===== src/rtl/mem_port_arbiter.sv =====
// mem_port_arbiter
// Lets the instruction-fetch port and the load/store port share one single-port,
// word-addressed memory. The data port has priority. A starvation counter makes
// sure a pending fetch is granted after STARVE_MAX data grants in a row. Read
// data comes back RD_LAT cycles after the grant. A new access can be granted in
// the same cycle that an earlier read returns.
module mem_port_arbiter #(
    parameter int AW         = 10,
    parameter int DW         = 32,
    parameter int RD_LAT     = 1,
    parameter int STARVE_MAX = 4
) (
    input  logic          clk,
    input  logic          reset,

    input  logic          if_req,
    input  logic [AW-1:0] if_addr,
    output logic          if_gnt,
    output logic          if_rvalid,
    output logic [DW-1:0] if_rdata,

    input  logic          d_req,
    input  logic          d_we,
    input  logic [AW-1:0] d_addr,
    input  logic [DW-1:0] d_wdata,
    output logic          d_gnt,
    output logic          d_rvalid,
    output logic [DW-1:0] d_rdata,

    output logic          mem_en,
    output logic          mem_we,
    output logic [AW-1:0] mem_addr,
    output logic [DW-1:0] mem_wdata,
    input  logic [DW-1:0] mem_rdata,

    output logic          busy
);

    localparam int CW = $clog2(RD_LAT + 1);
    localparam int SW = $clog2(STARVE_MAX + 1);

    // Reject parameter values that the latency counter and starvation logic cannot handle.
    generate
        if (RD_LAT < 1 || RD_LAT > 4) begin : g_bad_rd_lat
            $error("mem_port_arbiter: RD_LAT must be in 1..4");
        end
        if (STARVE_MAX < 1) begin : g_bad_starve_max
            $error("mem_port_arbiter: STARVE_MAX must be at least 1");
        end
    endgenerate

    typedef enum logic {
        IDLE    = 1'b0,
        RD_WAIT = 1'b1
    } state_t;

    state_t        state_q, state_d;
    logic          owner_is_d_q, owner_is_d_d;   // 1: the data port owns the outstanding read
    logic [CW-1:0] cnt_q, cnt_d;                 // cycles left until the outstanding read returns
    logic [SW-1:0] starve_q, starve_d;           // data grants in a row while a fetch waited

    logic          rd_return;   // outstanding read returns in this cycle
    logic          arb_open;    // a new access may be granted in this cycle
    logic          if_starved;  // fetch has waited long enough to beat the data port
    logic          win_d;
    logic          win_if;
    logic          rd_grant;    // the granted access is a read

    // Pick the winner. Arbitration is open when idle, or when the outstanding read returns in this cycle.
    always_comb begin
        rd_return  = (state_q == RD_WAIT) && (cnt_q == CW'(1));
        arb_open   = (state_q == IDLE) || rd_return;
        if_starved = if_req && (starve_q == SW'(STARVE_MAX));
        win_d      = arb_open && d_req && !if_starved;
        win_if     = arb_open && if_req && !win_d;
        rd_grant   = win_if || (win_d && !d_we);
    end

    // Next state: latency countdown, read-owner capture, starvation bookkeeping.
    always_comb begin
        state_d      = state_q;
        owner_is_d_d = owner_is_d_q;
        cnt_d        = cnt_q;
        starve_d     = starve_q;

        case (state_q)
            IDLE: begin
                cnt_d = '0;
            end
            RD_WAIT: begin
                cnt_d = cnt_q - CW'(1);
                if (rd_return) begin
                    state_d = IDLE;
                end
            end
            default: begin
                state_d = IDLE;
                cnt_d   = '0;
            end
        endcase

        // A read grant in the return cycle overrides the return to IDLE.
        // A store grant completes at once and leaves the state as decided above.
        if (rd_grant) begin
            state_d      = RD_WAIT;
            cnt_d        = CW'(RD_LAT);
            owner_is_d_d = win_d;
        end

        // The count only grows while a fetch is actually waiting. It saturates at STARVE_MAX.
        if (!if_req || win_if) begin
            starve_d = '0;
        end else if (win_d && (starve_q != SW'(STARVE_MAX))) begin
            starve_d = starve_q + SW'(1);
        end
    end

    // State registers with synchronous active-low reset. Reset drops any read in flight.
    always_ff @(posedge clk) begin
        if (!reset) begin
            state_q      <= IDLE;
            owner_is_d_q <= 1'b0;
            cnt_q        <= '0;
            starve_q     <= '0;
        end else begin
            state_q      <= state_d;
            owner_is_d_q <= owner_is_d_d;
            cnt_q        <= cnt_d;
            starve_q     <= starve_d;
        end
    end

    // Drive the port and memory outputs. Every output is held at zero while reset is asserted.
    always_comb begin
        if_gnt    = 1'b0;
        d_gnt     = 1'b0;
        if_rvalid = 1'b0;
        d_rvalid  = 1'b0;
        if_rdata  = '0;
        d_rdata   = '0;
        mem_en    = 1'b0;
        mem_we    = 1'b0;
        mem_addr  = '0;
        mem_wdata = '0;
        busy      = 1'b0;

        if (reset) begin
            if_gnt = win_if;
            d_gnt  = win_d;
            busy   = (state_q == RD_WAIT);

            if (win_d) begin
                mem_en    = 1'b1;
                mem_we    = d_we;
                mem_addr  = d_addr;
                mem_wdata = d_wdata;
            end else if (win_if) begin
                mem_en    = 1'b1;
                mem_addr  = if_addr;
                mem_wdata = d_wdata;
            end

            if (rd_return) begin
                if (owner_is_d_q) begin
                    d_rvalid = 1'b1;
                    d_rdata  = mem_rdata;
                end else begin
                    if_rvalid = 1'b1;
                    if_rdata  = mem_rdata;
                end
            end
        end
    end

endmodule


===== config.mk =====
export PLATFORM = asap7
export DESIGN_NAME = mem_port_arbiter
export DESIGN_NICKNAME = d
export VERILOG_FILES = /design/src/rtl/mem_port_arbiter.sv
export SDC_FILE = /design/constraint.sdc
export NUM_CORES = 1
export LEC_CHECK = 0
export ABC_CLOCK_PERIOD_IN_PS = 365
export BUFFER_PORTS_ARGS = -buffer_cell BUFx2_ASAP7_75t_R
export CELL_PAD_IN_SITES_DETAIL_PLACEMENT = 0
export CELL_PAD_IN_SITES_GLOBAL_PLACEMENT = 1
export CORE_AREA = 1 1 9.8 11.7
export CORNER = WC
export DETAILED_ROUTE_END_ITERATION = 16
export DIE_AREA = 0 0 10.8 12.7
export GPL_TIMING_DRIVEN = 0
export PLACE_DENSITY_LB_ADDON = 0.1
export SYNTH_ARGS = -nofsm -noshare
export SYNTH_HDL_FRONTEND = slang
export SYNTH_SLANG_ARGS = --single-unit

===== constraint.sdc =====
# times in ps, capacitances in fF
create_clock -name clk -period 365 [get_ports clk]
set_clock_uncertainty 5 [all_clocks]
set_input_delay 0 -clock clk [delete_from_list [all_inputs] [get_ports clk]]
set_output_delay 0 -clock clk [all_outputs]
set_load 1 [all_outputs]

===== asap7_excerpts/config.mk =====
# From asap7/config.mk (excerpt)
# The design's config.mk overrides what is set with ?=.
export DONT_USE_CELLS          = *x1p*_ASAP7* *xp*_ASAP7*
export DONT_USE_CELLS          += SDF* ICG*
export IO_PLACER_H             ?= M4
export IO_PLACER_V             ?= M5
export PLACE_DENSITY ?= 0.60
export MIN_ROUTING_LAYER       ?= M2
export MIN_CLK_ROUTING_LAYER   ?= M4
export MAX_ROUTING_LAYER       ?= M7

===== asap7_excerpts/tech.lef =====
# From asap7/lef/asap7_tech_1x_201209.lef (excerpt)
LAYER M1
  TYPE ROUTING ;
  DIRECTION VERTICAL ;
  PITCH 0.036 ;
  WIDTH 0.018 ;
END M1
LAYER M2
  TYPE ROUTING ;
  DIRECTION HORIZONTAL ;
  WIDTH 0.018 ;
  PITCH 0.045 0.036 ;
END M2
LAYER M3
  TYPE ROUTING ;
  DIRECTION VERTICAL ;
  PITCH 0.036 ;
  WIDTH 0.018 ;
END M3
LAYER M4
  TYPE ROUTING ;
  DIRECTION HORIZONTAL ;
  PITCH 0.048 ;
  WIDTH 0.024 ;
END M4
LAYER M5
  TYPE ROUTING ;
  DIRECTION VERTICAL ;
  PITCH 0.048 ;
  WIDTH 0.024 ;
END M5
LAYER M6
  TYPE ROUTING ;
  DIRECTION HORIZONTAL ;
  PITCH 0.064 ;
  WIDTH 0.032 ;
END M6
LAYER M7
  TYPE ROUTING ;
  DIRECTION VERTICAL ;
  PITCH 0.064 ;
  WIDTH 0.032 ;
  TYPE ROUTING ;
  DIRECTION VERTICAL ;
END M7
# From asap7/lef/asap7sc7p5t_28_R_1x_220121a.lef (excerpt)
SITE asap7sc7p5t
  CLASS CORE ;
  SIZE 0.054 BY 0.270 ;
END asap7sc7p5t

===== asap7_excerpts/setRC.tcl =====
# From asap7/setRC.tcl (excerpt)
# kohm/um and fF/um, for estimates until the routed wires are extracted.
set_layer_rc -layer M2 -resistance 4.62311E-02 -capacitance 1.84542E-01
set_layer_rc -layer M3 -resistance 3.63251E-02 -capacitance 1.53955E-01
set_layer_rc -layer M4 -resistance 2.03083E-02 -capacitance 1.89434E-01
set_layer_rc -layer M5 -resistance 1.93005E-02 -capacitance 1.71593E-01
set_layer_rc -layer M6 -resistance 1.18619E-02 -capacitance 1.76146E-01
set_layer_rc -layer M7 -resistance 1.25311E-02 -capacitance 1.47030E-01
set_wire_rc -signal -resistance 3.23151E-02 -capacitance 1.73323E-01
set_wire_rc -clock -resistance 5.13971E-02 -capacitance 1.44549E-01

===== asap7_excerpts/cells.lib =====
/* Parts of the Liberty data used for synthesis and timing (excerpt, values as in the source).
   Cells: for some kinds of gate, the type with the most total area after synthesis. Some cells of
   the worst setup path after layout are included. Some of that path's arcs have their delay table,
   with only the index points near the path's slews and loads. Of an arc's conditions, only those
   that set its delay on the path are kept. All files have the units and conditions of the first.
   Everything else is left out. */
/* asap7/lib/NLDM/asap7sc7p5t_AO_RVT_SS_nldm_211120.lib.gz */
library (asap7sc7p5t_AO_RVT_SS_nldm_211120) {
  delay_model : table_lookup;
  capacitive_load_unit (1,ff);
  leakage_power_unit : "1pW";
  time_unit : "1ps";
  voltage_unit : "1V";
  input_threshold_pct_fall : 50;
  input_threshold_pct_rise : 50;
  nom_temperature : 100;
  nom_voltage : 0.63;
  output_threshold_pct_fall : 50;
  output_threshold_pct_rise : 50;
  slew_lower_threshold_pct_fall : 10;
  slew_lower_threshold_pct_rise : 10;
  slew_upper_threshold_pct_fall : 90;
  slew_upper_threshold_pct_rise : 90;
  operating_conditions (PVT_0P63V_100C) {
    process : 1;
    temperature : 100;
    voltage : 0.63;
  }
  lu_table_template (delay_template_7x7_x1) {
    variable_1 : input_net_transition;
    variable_2 : total_output_net_capacitance;
  }
  cell (AO32x1_ASAP7_75t_R) {
    area : 0.11664;
    leakage_power () {
      value : 1602.66;
    }
    pin (Y) {
      direction : output;
      function : "(A1 * A2 * A3) + (B1 * B2)";
      timing () {
        related_pin : "A3";
        timing_sense : positive_unate;
        timing_type : combinational;
        when : "(A1 * A2 * B1 * !B2)";
        cell_fall (delay_template_7x7_x1) {
          index_1 ("10, 20");
          index_2 ("2.88, 5.76");
          values ( \
            "59.9809, 75.2034", \
            "62.5539, 77.7741" \
          );
        }
      }
    }
    pin (A1) {
      direction : input;
      capacitance : 0.466978;
    }
    pin (A2) {
      direction : input;
      capacitance : 0.382854;
    }
    pin (A3) {
      direction : input;
      capacitance : 0.431154;
    }
    pin (B1) {
      direction : input;
      capacitance : 0.415392;
    }
    pin (B2) {
      direction : input;
      capacitance : 0.373094;
    }
  }
}
/* asap7/lib/NLDM/asap7sc7p5t_INVBUF_RVT_SS_nldm_220122.lib.gz */
library (asap7sc7p5t_INVBUF_RVT_SS_nldm_211120) {
  lu_table_template (delay_template_7x7_x1) {
    variable_1 : input_net_transition;
    variable_2 : total_output_net_capacitance;
  }
  cell (BUFx2_ASAP7_75t_R) {
    area : 0.0729;
    leakage_power () {
      value : 1885.9;
    }
    pin (Y) {
      direction : output;
      function : "A";
    }
    pin (A) {
      direction : input;
      capacitance : 0.5065;
    }
  }
  cell (BUFx3_ASAP7_75t_R) {
    area : 0.08748;
    pin (Y) {
      direction : output;
      function : "A";
      timing () {
        related_pin : "A";
        timing_sense : positive_unate;
        timing_type : combinational;
        cell_fall (delay_template_7x7_x1) {
          index_1 ("40, 80");
          index_2 ("1.44, 2.88, 5.76");
          values ( \
            "37.0392, 40.4033, 46.0787", \
            "47.6339, 51.3206, 57.2445" \
          );
        }
      }
    }
    pin (A) {
      direction : input;
      capacitance : 0.587707;
    }
  }
}
/* asap7/lib/NLDM/asap7sc7p5t_SEQ_RVT_SS_nldm_220123.lib */
library (asap7sc7p5t_SEQ_RVT_SS_nldm_220123) {
  lu_table_template (delay_template_7x7) {
    variable_1 : input_net_transition;
    variable_2 : total_output_net_capacitance;
  }
  cell (DFFHQNx1_ASAP7_75t_R) {
    area : 0.2916;
    leakage_power () {
      value : 3148.24;
    }
    pin (QN) {
      direction : output;
      function : "IQN";
      timing () {
        related_pin : "CLK";
        timing_sense : non_unate;
        timing_type : rising_edge;
        cell_fall (delay_template_7x7) {
          index_1 ("10, 20");
          index_2 ("1.44, 2.88, 5.76");
          values ( \
            "79.0601, 92.1511, 111.196", \
            "82.6789, 95.7604, 114.813" \
          );
        }
      }
    }
    pin (CLK) {
      direction : input;
      capacitance : 0.446638;
    }
    pin (D) {
      direction : input;
      capacitance : 0.524726;
    }
    ff (IQN,IQNN) {
      clocked_on : "CLK";
      next_state : "!D";
    }
  }
}
/* asap7/lib/NLDM/asap7sc7p5t_SIMPLE_RVT_SS_nldm_211120.lib.gz */
library (asap7sc7p5t_SIMPLE_RVT_SS_nldm_211120) {
  lu_table_template (delay_template_7x7_x1) {
    variable_1 : input_net_transition;
    variable_2 : total_output_net_capacitance;
  }
  cell (AND2x2_ASAP7_75t_R) {
    area : 0.08748;
    leakage_power () {
      value : 2258.46;
    }
    pin (Y) {
      direction : output;
      function : "(A * B)";
    }
    pin (A) {
      direction : input;
      capacitance : 0.447496;
    }
    pin (B) {
      direction : input;
      capacitance : 0.490388;
    }
  }
  cell (AND2x4_ASAP7_75t_R) {
    area : 0.1458;
    pin (Y) {
      direction : output;
      function : "(A * B)";
      timing () {
        related_pin : "A";
        timing_sense : positive_unate;
        timing_type : combinational;
        cell_fall (delay_template_7x7_x1) {
          index_1 ("20, 40, 80");
          index_2 ("2.88, 5.76");
          values ( \
            "33.8165, 38.4801", \
            "41.166, 45.7894", \
            "52.9337, 57.8123" \
          );
        }
      }
      timing () {
        related_pin : "B";
        timing_sense : positive_unate;
        timing_type : combinational;
        cell_fall (delay_template_7x7_x1) {
          index_1 ("5, 10, 20, 40");
          index_2 ("2.88, 5.76");
          values ( \
            "27.274, 31.8126", \
            "28.8199, 33.4569", \
            "32.4194, 37.0414", \
            "39.4953, 43.9945" \
          );
        }
      }
    }
    pin (A) {
      direction : input;
      capacitance : 0.952813;
    }
    pin (B) {
      direction : input;
      capacitance : 0.914873;
    }
  }
  cell (XOR2x2_ASAP7_75t_R) {
    area : 0.16038;
    leakage_power () {
      value : 3291.53;
    }
    pin (Y) {
      direction : output;
      function : "(A * !B) + (!A * B)";
    }
    pin (A) {
      direction : input;
      capacitance : 0.847255;
    }
    pin (B) {
      direction : input;
      capacitance : 0.901156;
    }
  }
}

Yosys cells after proc, flatten, opt, wreduce, memory -nomap -nowiden
Cells that the tools add are included.

operators by class
  add/sub/neg operators = 2
  multiply operators = 0
  divide/modulo/power cells = 0
  magnitude comparators = 0
  eq/ne operators = 2
  shifts and indexed selects = 0
  multiplexer cells = 31
  bitwise operators = 2
  reduce and logical (&&, ||, !) cells = 16

operators by type and width
  kind                                                            count
  32-bit two-way mux                                              9
  10-bit two-way mux                                              3
  1-bit two-way mux                                               18
  1-bit logical AND                                               8
  1-bit zero test                                                 4
  3-bit by 1-bit adder with 3-bit output (second input constant)  1
  3-bit equality test (second input constant)                     1
  1-bit logical OR                                                3
  3-bit inequality test (second input constant)                   1
  1-bit NOT                                                       2
  1-bit one-hot mux with 2 select lines                           1
  2-bit OR reduction                                              1
  1-bit subtractor (second input constant)                        1

storage, ports and cells
  register bits = 6
  latch bits = 0
  RAM bits = 0
  memory bits (read-only) = 0
  output and inout port bits = 113
  word-level logic and storage cells = 57
  memories = 0

Logic depth before layout (Yosys ltp)
  word-level depth = 9
  gate-level depth with buffers = 7

Least setup slack after synthesis
OpenSTA, ideal clock, no wires.

  path kind = flip-flop to output port
  start = register starve_q[0]
  end = output port mem_addr[0]
  arrival time = 311.2 ps
  data required time = 360.0 ps
  setup slack = 48.8 ps
  cell stages (with the launch flop) = 6
  path through = DFFHQNx1 > AND2x4 > AO32x1 > BUFx6f > AO32x1 > BUFx3

on the way
  cells in the longest elaborated chain, start to end = 9

RTL lines
  what                      line  text
  start: declaration        60    logic [SW-1:0] starve_q, starve_d;
  start signal: assignment  129   starve_q <= starve_d;
  3-bit equality test *     73    if_starved = if_req && (starve_q == SW'(STARVE_MAX));
  1-bit logical AND *       73
  1-bit zero test *         74    win_d = arb_open && d_req && !if_starved;
  1-bit logical AND *       74
  1-bit zero test           75    win_if = arb_open && if_req && !win_d;
  1-bit logical AND         75
  10-bit two-way mux        157   end else if (win_if) begin
  10-bit two-way mux *      152   if (win_d) begin
  10-bit two-way mux *      147   if (reset) begin
  end: declaration          32    output logic [AW-1:0] mem_addr,

Mark *: on every way between the ends. The rest lies on a longest branch, timed or not.

Final worst setup path
  start = register starve_q[0]
  end = output port if_gnt

on the way
  cells in the longest elaborated chain, start to end = 7

RTL lines
  what                 line  text
  3-bit equality test  73
  1-bit logical AND    73
  1-bit zero test      74
  1-bit logical AND    74
  1-bit zero test      75
  1-bit logical AND    75
  1-bit two-way mux    147
  end: declaration     18    output logic if_gnt,

Every way passes these cells.

Cells and area after synthesis, for the excerpt's cell types
cells by type
  cell              count  area of all instances (µm²)
  AND2x2            100    8.748
  DFFHQNx1          5      1.458
  AO32x1            11     1.283
  BUFx2             15     1.094
  BUFx3             7      0.612
  XOR2x2            2      0.321
  AND2x4            1      0.146
  other types (13)  22     2.347
  total             163    16.009

Worst setup path after layout, arc by arc
With extracted wires. A load is pins plus wire; the timer also models wire resistance, so a delay can differ from the table's value at that load.

launch
  path kind = flip-flop to output port
  clock arrival at the launching flip-flop = 50.1 ps

arcs
  cell      timing arc  transitions  wire delay to the input (ps)  input slew (ps)  fanout  output load (fF)  arc delay (ps)
  DFFHQNx1  CLK->QN     rise->fall   0.0                           17.3             2       2.06              87.3
  AND2x4    A->Y        fall->fall   0.2                           47.5             2       1.46              41.0
  AO32x1    A3->Y       fall->fall   0.1                           12.2             5       3.91              65.8
  BUFx3     A->Y        fall->fall   0.6                           51.3             3       2.28              42.0
  BUFx6f    A->Y        fall->fall   0.1                           16.5             2       1.68              26.2
  AND2x4    B->Y        fall->fall   0.1                           10.1             1       1.20              26.1
  BUFx6f    A->Y        fall->fall   0.1                           11.3             1       1.46              24.1

end of the path
  arrival time = 364.1 ps
  data required time = 360.0 ps
  setup slack = -4.1 ps

==> metrics.csv <==
metric,value,unit
outcome,"finished, violations left",
violations,setup timing,
period_share,1.01,
layout_min_cycle_time,369,ps
whs,7.03,ps
synth_fp_nets,252,
route.detailed.drc,0,
drv_slew,0,
max-vdd-ir-drop,587,uV
crit_path_start,starve_q[0]$_SDFFE_PP0P_,
power-per-cell-area,2240,nW/um^2
wl_per_cell,1.63,microns
viasPerCell,4.94,
slew_headroom,0.719,
area_growth_syn_to_layout,108,%
drt_pass1_iterations,3,
nFillCells,530,
yosysWarnings,1,
ys_ff_latch,5,
htreeDepth,1,
rr_startpoint,starve_q[0]$_SDFFE_PP0P_,
end_kind,primary output,
vias,2182,
worstRegToRegCells,6,
min_from,d_we,
tightest_slew,90.0,ps
fp.dieW,10.8,microns
ant_nets,0,
maxCapViolCount,0,
setup_tns,-5.59,ps
clock.fmax,2710,MHz
multi_input_area,12.0,sq um
synth_seq_area_share,0.0911,
crit_type,reg -> out,
critPathLaunchType,register,
worst_slack,-4.08,ps
ff_latch_area,1.46,sq um
dp_slack,3.27,ps
holdPathStages,4,
finalPower,0.0000744,W
cts_buffers,3,
cts_num_sinks,5,
synth_area,16.0,sq um
wl,719,microns
initial_core_util,0.174,
nets,454,
clk_latency,50,ps
overflow,0,
crit_fanout,5,
cp_data_arrival_time,364,ps
syn_inst,163,
rows,39,
die_h,12.7,microns
coreArea,92.1,sq um
io_pins,202,
diodes,0,
dp.final_hpwl,661,microns
grt_pass1_wl,1080,microns
hold_class,in -> reg,
yosys.cell_types.count,20,
cts_buffer_depth,2,
finalHoldViolations,0,
p_leak,608,nW
setup_violations,3,
grt_max_degree,11,
critPathRequiredTime,360,ps
grt_use_total,0.0604,
cts_tree,built,
port_buffers,200,
syn-mean-instance-area,0.0982,sq um
path_clk_slew,18,ps
gp_congestion,0.548,
drt_iter0_drc,35,
grt_setup_unrepaired,yes,
drive_gt1_frac,0.920,
cts_root_buf,BUFx2,
die-area,137,sq um
grt_pass1_vias,2285,
==> report_power, final <==
part	switching, W	internal (W)
Sequential	0.000000282	0.0000134
Clock	0.00000470	0.00000852
Combinational	0.0000170	0.0000298
==> flip-flops by register name, summed over array words and instances, names as in the netlist <==
name and count:
starve_q 3, cnt_q 1, owner_is_d_q 1
==> final cells by class <==
| cell class | count | area share |
|---|---|---|
| Inverter | 7 | 0.0101 |
| Multi-Input combinational cell | 126 | 0.361 |
| Timing Repair Buffer | 207 | 0.463 |
| Clock buffer | 4 | 0.00877 |
| Sequential cell | 5 | 0.0438 |
| Buffer | 15 | 0.0443 |
| Tap cell | 78 | 0.0684 |
==> worst paths after layout <==
path                                                   to  slack [ps]
worst max-delay path                               if_gnt          -4
worst min-delay path            owner_is_d_q$_SDFFE_PN0P_           7
worst max register to register           cnt_q$_SDFF_PN0_          21
worst min register to register  owner_is_d_q$_SDFFE_PN0P_         105
==> cells in the mapped netlist <==
cell type,count,area (sq um)
BUFx2,15,1.09
OA21x2,1,0.102
AO31x2,1,0.233
AND2x2,100,8.75
NAND2x1,1,0.0875
BUFx3,7,0.612
BUFx6f,2,0.292
OAI21x1,1,0.117
AND2x4,1,0.146
AO22x1,1,0.131
AO32x1,11,1.28
INVx1,6,0.262
OA211x2,2,0.233
XOR2x2,2,0.321
AND3x1,3,0.262
BUFx12f,1,0.262
NAND2x2,1,0.146
DFFHQNx1,5,1.46
OAI22x1,1,0.146
INVx3,1,0.0729
==> routing by layer <==
layer  wire length, microns  part of all wire  track usage  vias to the layer above
M1                        -                 -            -                      906
M3                      306              0.43        0.118                      218
M5                      100              0.14       0.0417                        0
M2                      204              0.28        0.108                      936
M7                        0                 0            0                        -
M6                        0                 0            0                        0
M4                      108              0.15       0.0297                      122
==> through the flow <==
stage	instances	utilization	area, sq um
floorplan	163	-	16.0
global placement	441	0.357	32.9
detailed placement	441	0.357	32.9
CTS	446	0.364	33.5
global route	442	0.361	33.3
finish	442	0.361	33.3
==> cells by family (layout without fill, tap and decap cells) <==
family / after synthesis / in the layout / synth area share
compound gates: 18 / 18 / 0.140
xor+xnor: 2 / 2 / 0.0200
buf+inv: 32 / 233 / 0.162
simple gates: 106 / 106 / 0.587
flops: 5 / 5 / 0.0911
==> placed cells by master (no fill, tap or decap), drive strengths merged, types with 2 or more instances in the layout <==
| cell | Yosys | routed |
|---|---|---|
| AND2 | 101 | 101 |
| AND3 | 3 | 3 |
| AO32 | 11 | 11 |
| BUF | 25 | 226 |
| DFFHQN | 5 | 5 |
| INV | 7 | 7 |
| NAND2 | 2 | 2 |
| OA211 | 2 | 2 |
| XOR2 | 2 | 2 |
==> what timing repair did <==
action | CTS | global route
cloned | 1 | 0
pin swaps | 9 | 5
endpoints found under the hold margin | 2 | 0
hold buffers | 2 | 0
setup endpoints to repair | 11 | 40
resized for setup | 12 | 5
setup buffers | 4 | 0
==> worst max-delay path, stage by stage, from the launching register on <==
cell and delay, ps:
DFFHQNx1 87, AND2x4 41, AO32x1 66, BUFx3 42, BUFx6f 26, AND2x4 26
BUFx6f 24
No activity file was read; power rests on OpenSTA's default activity.
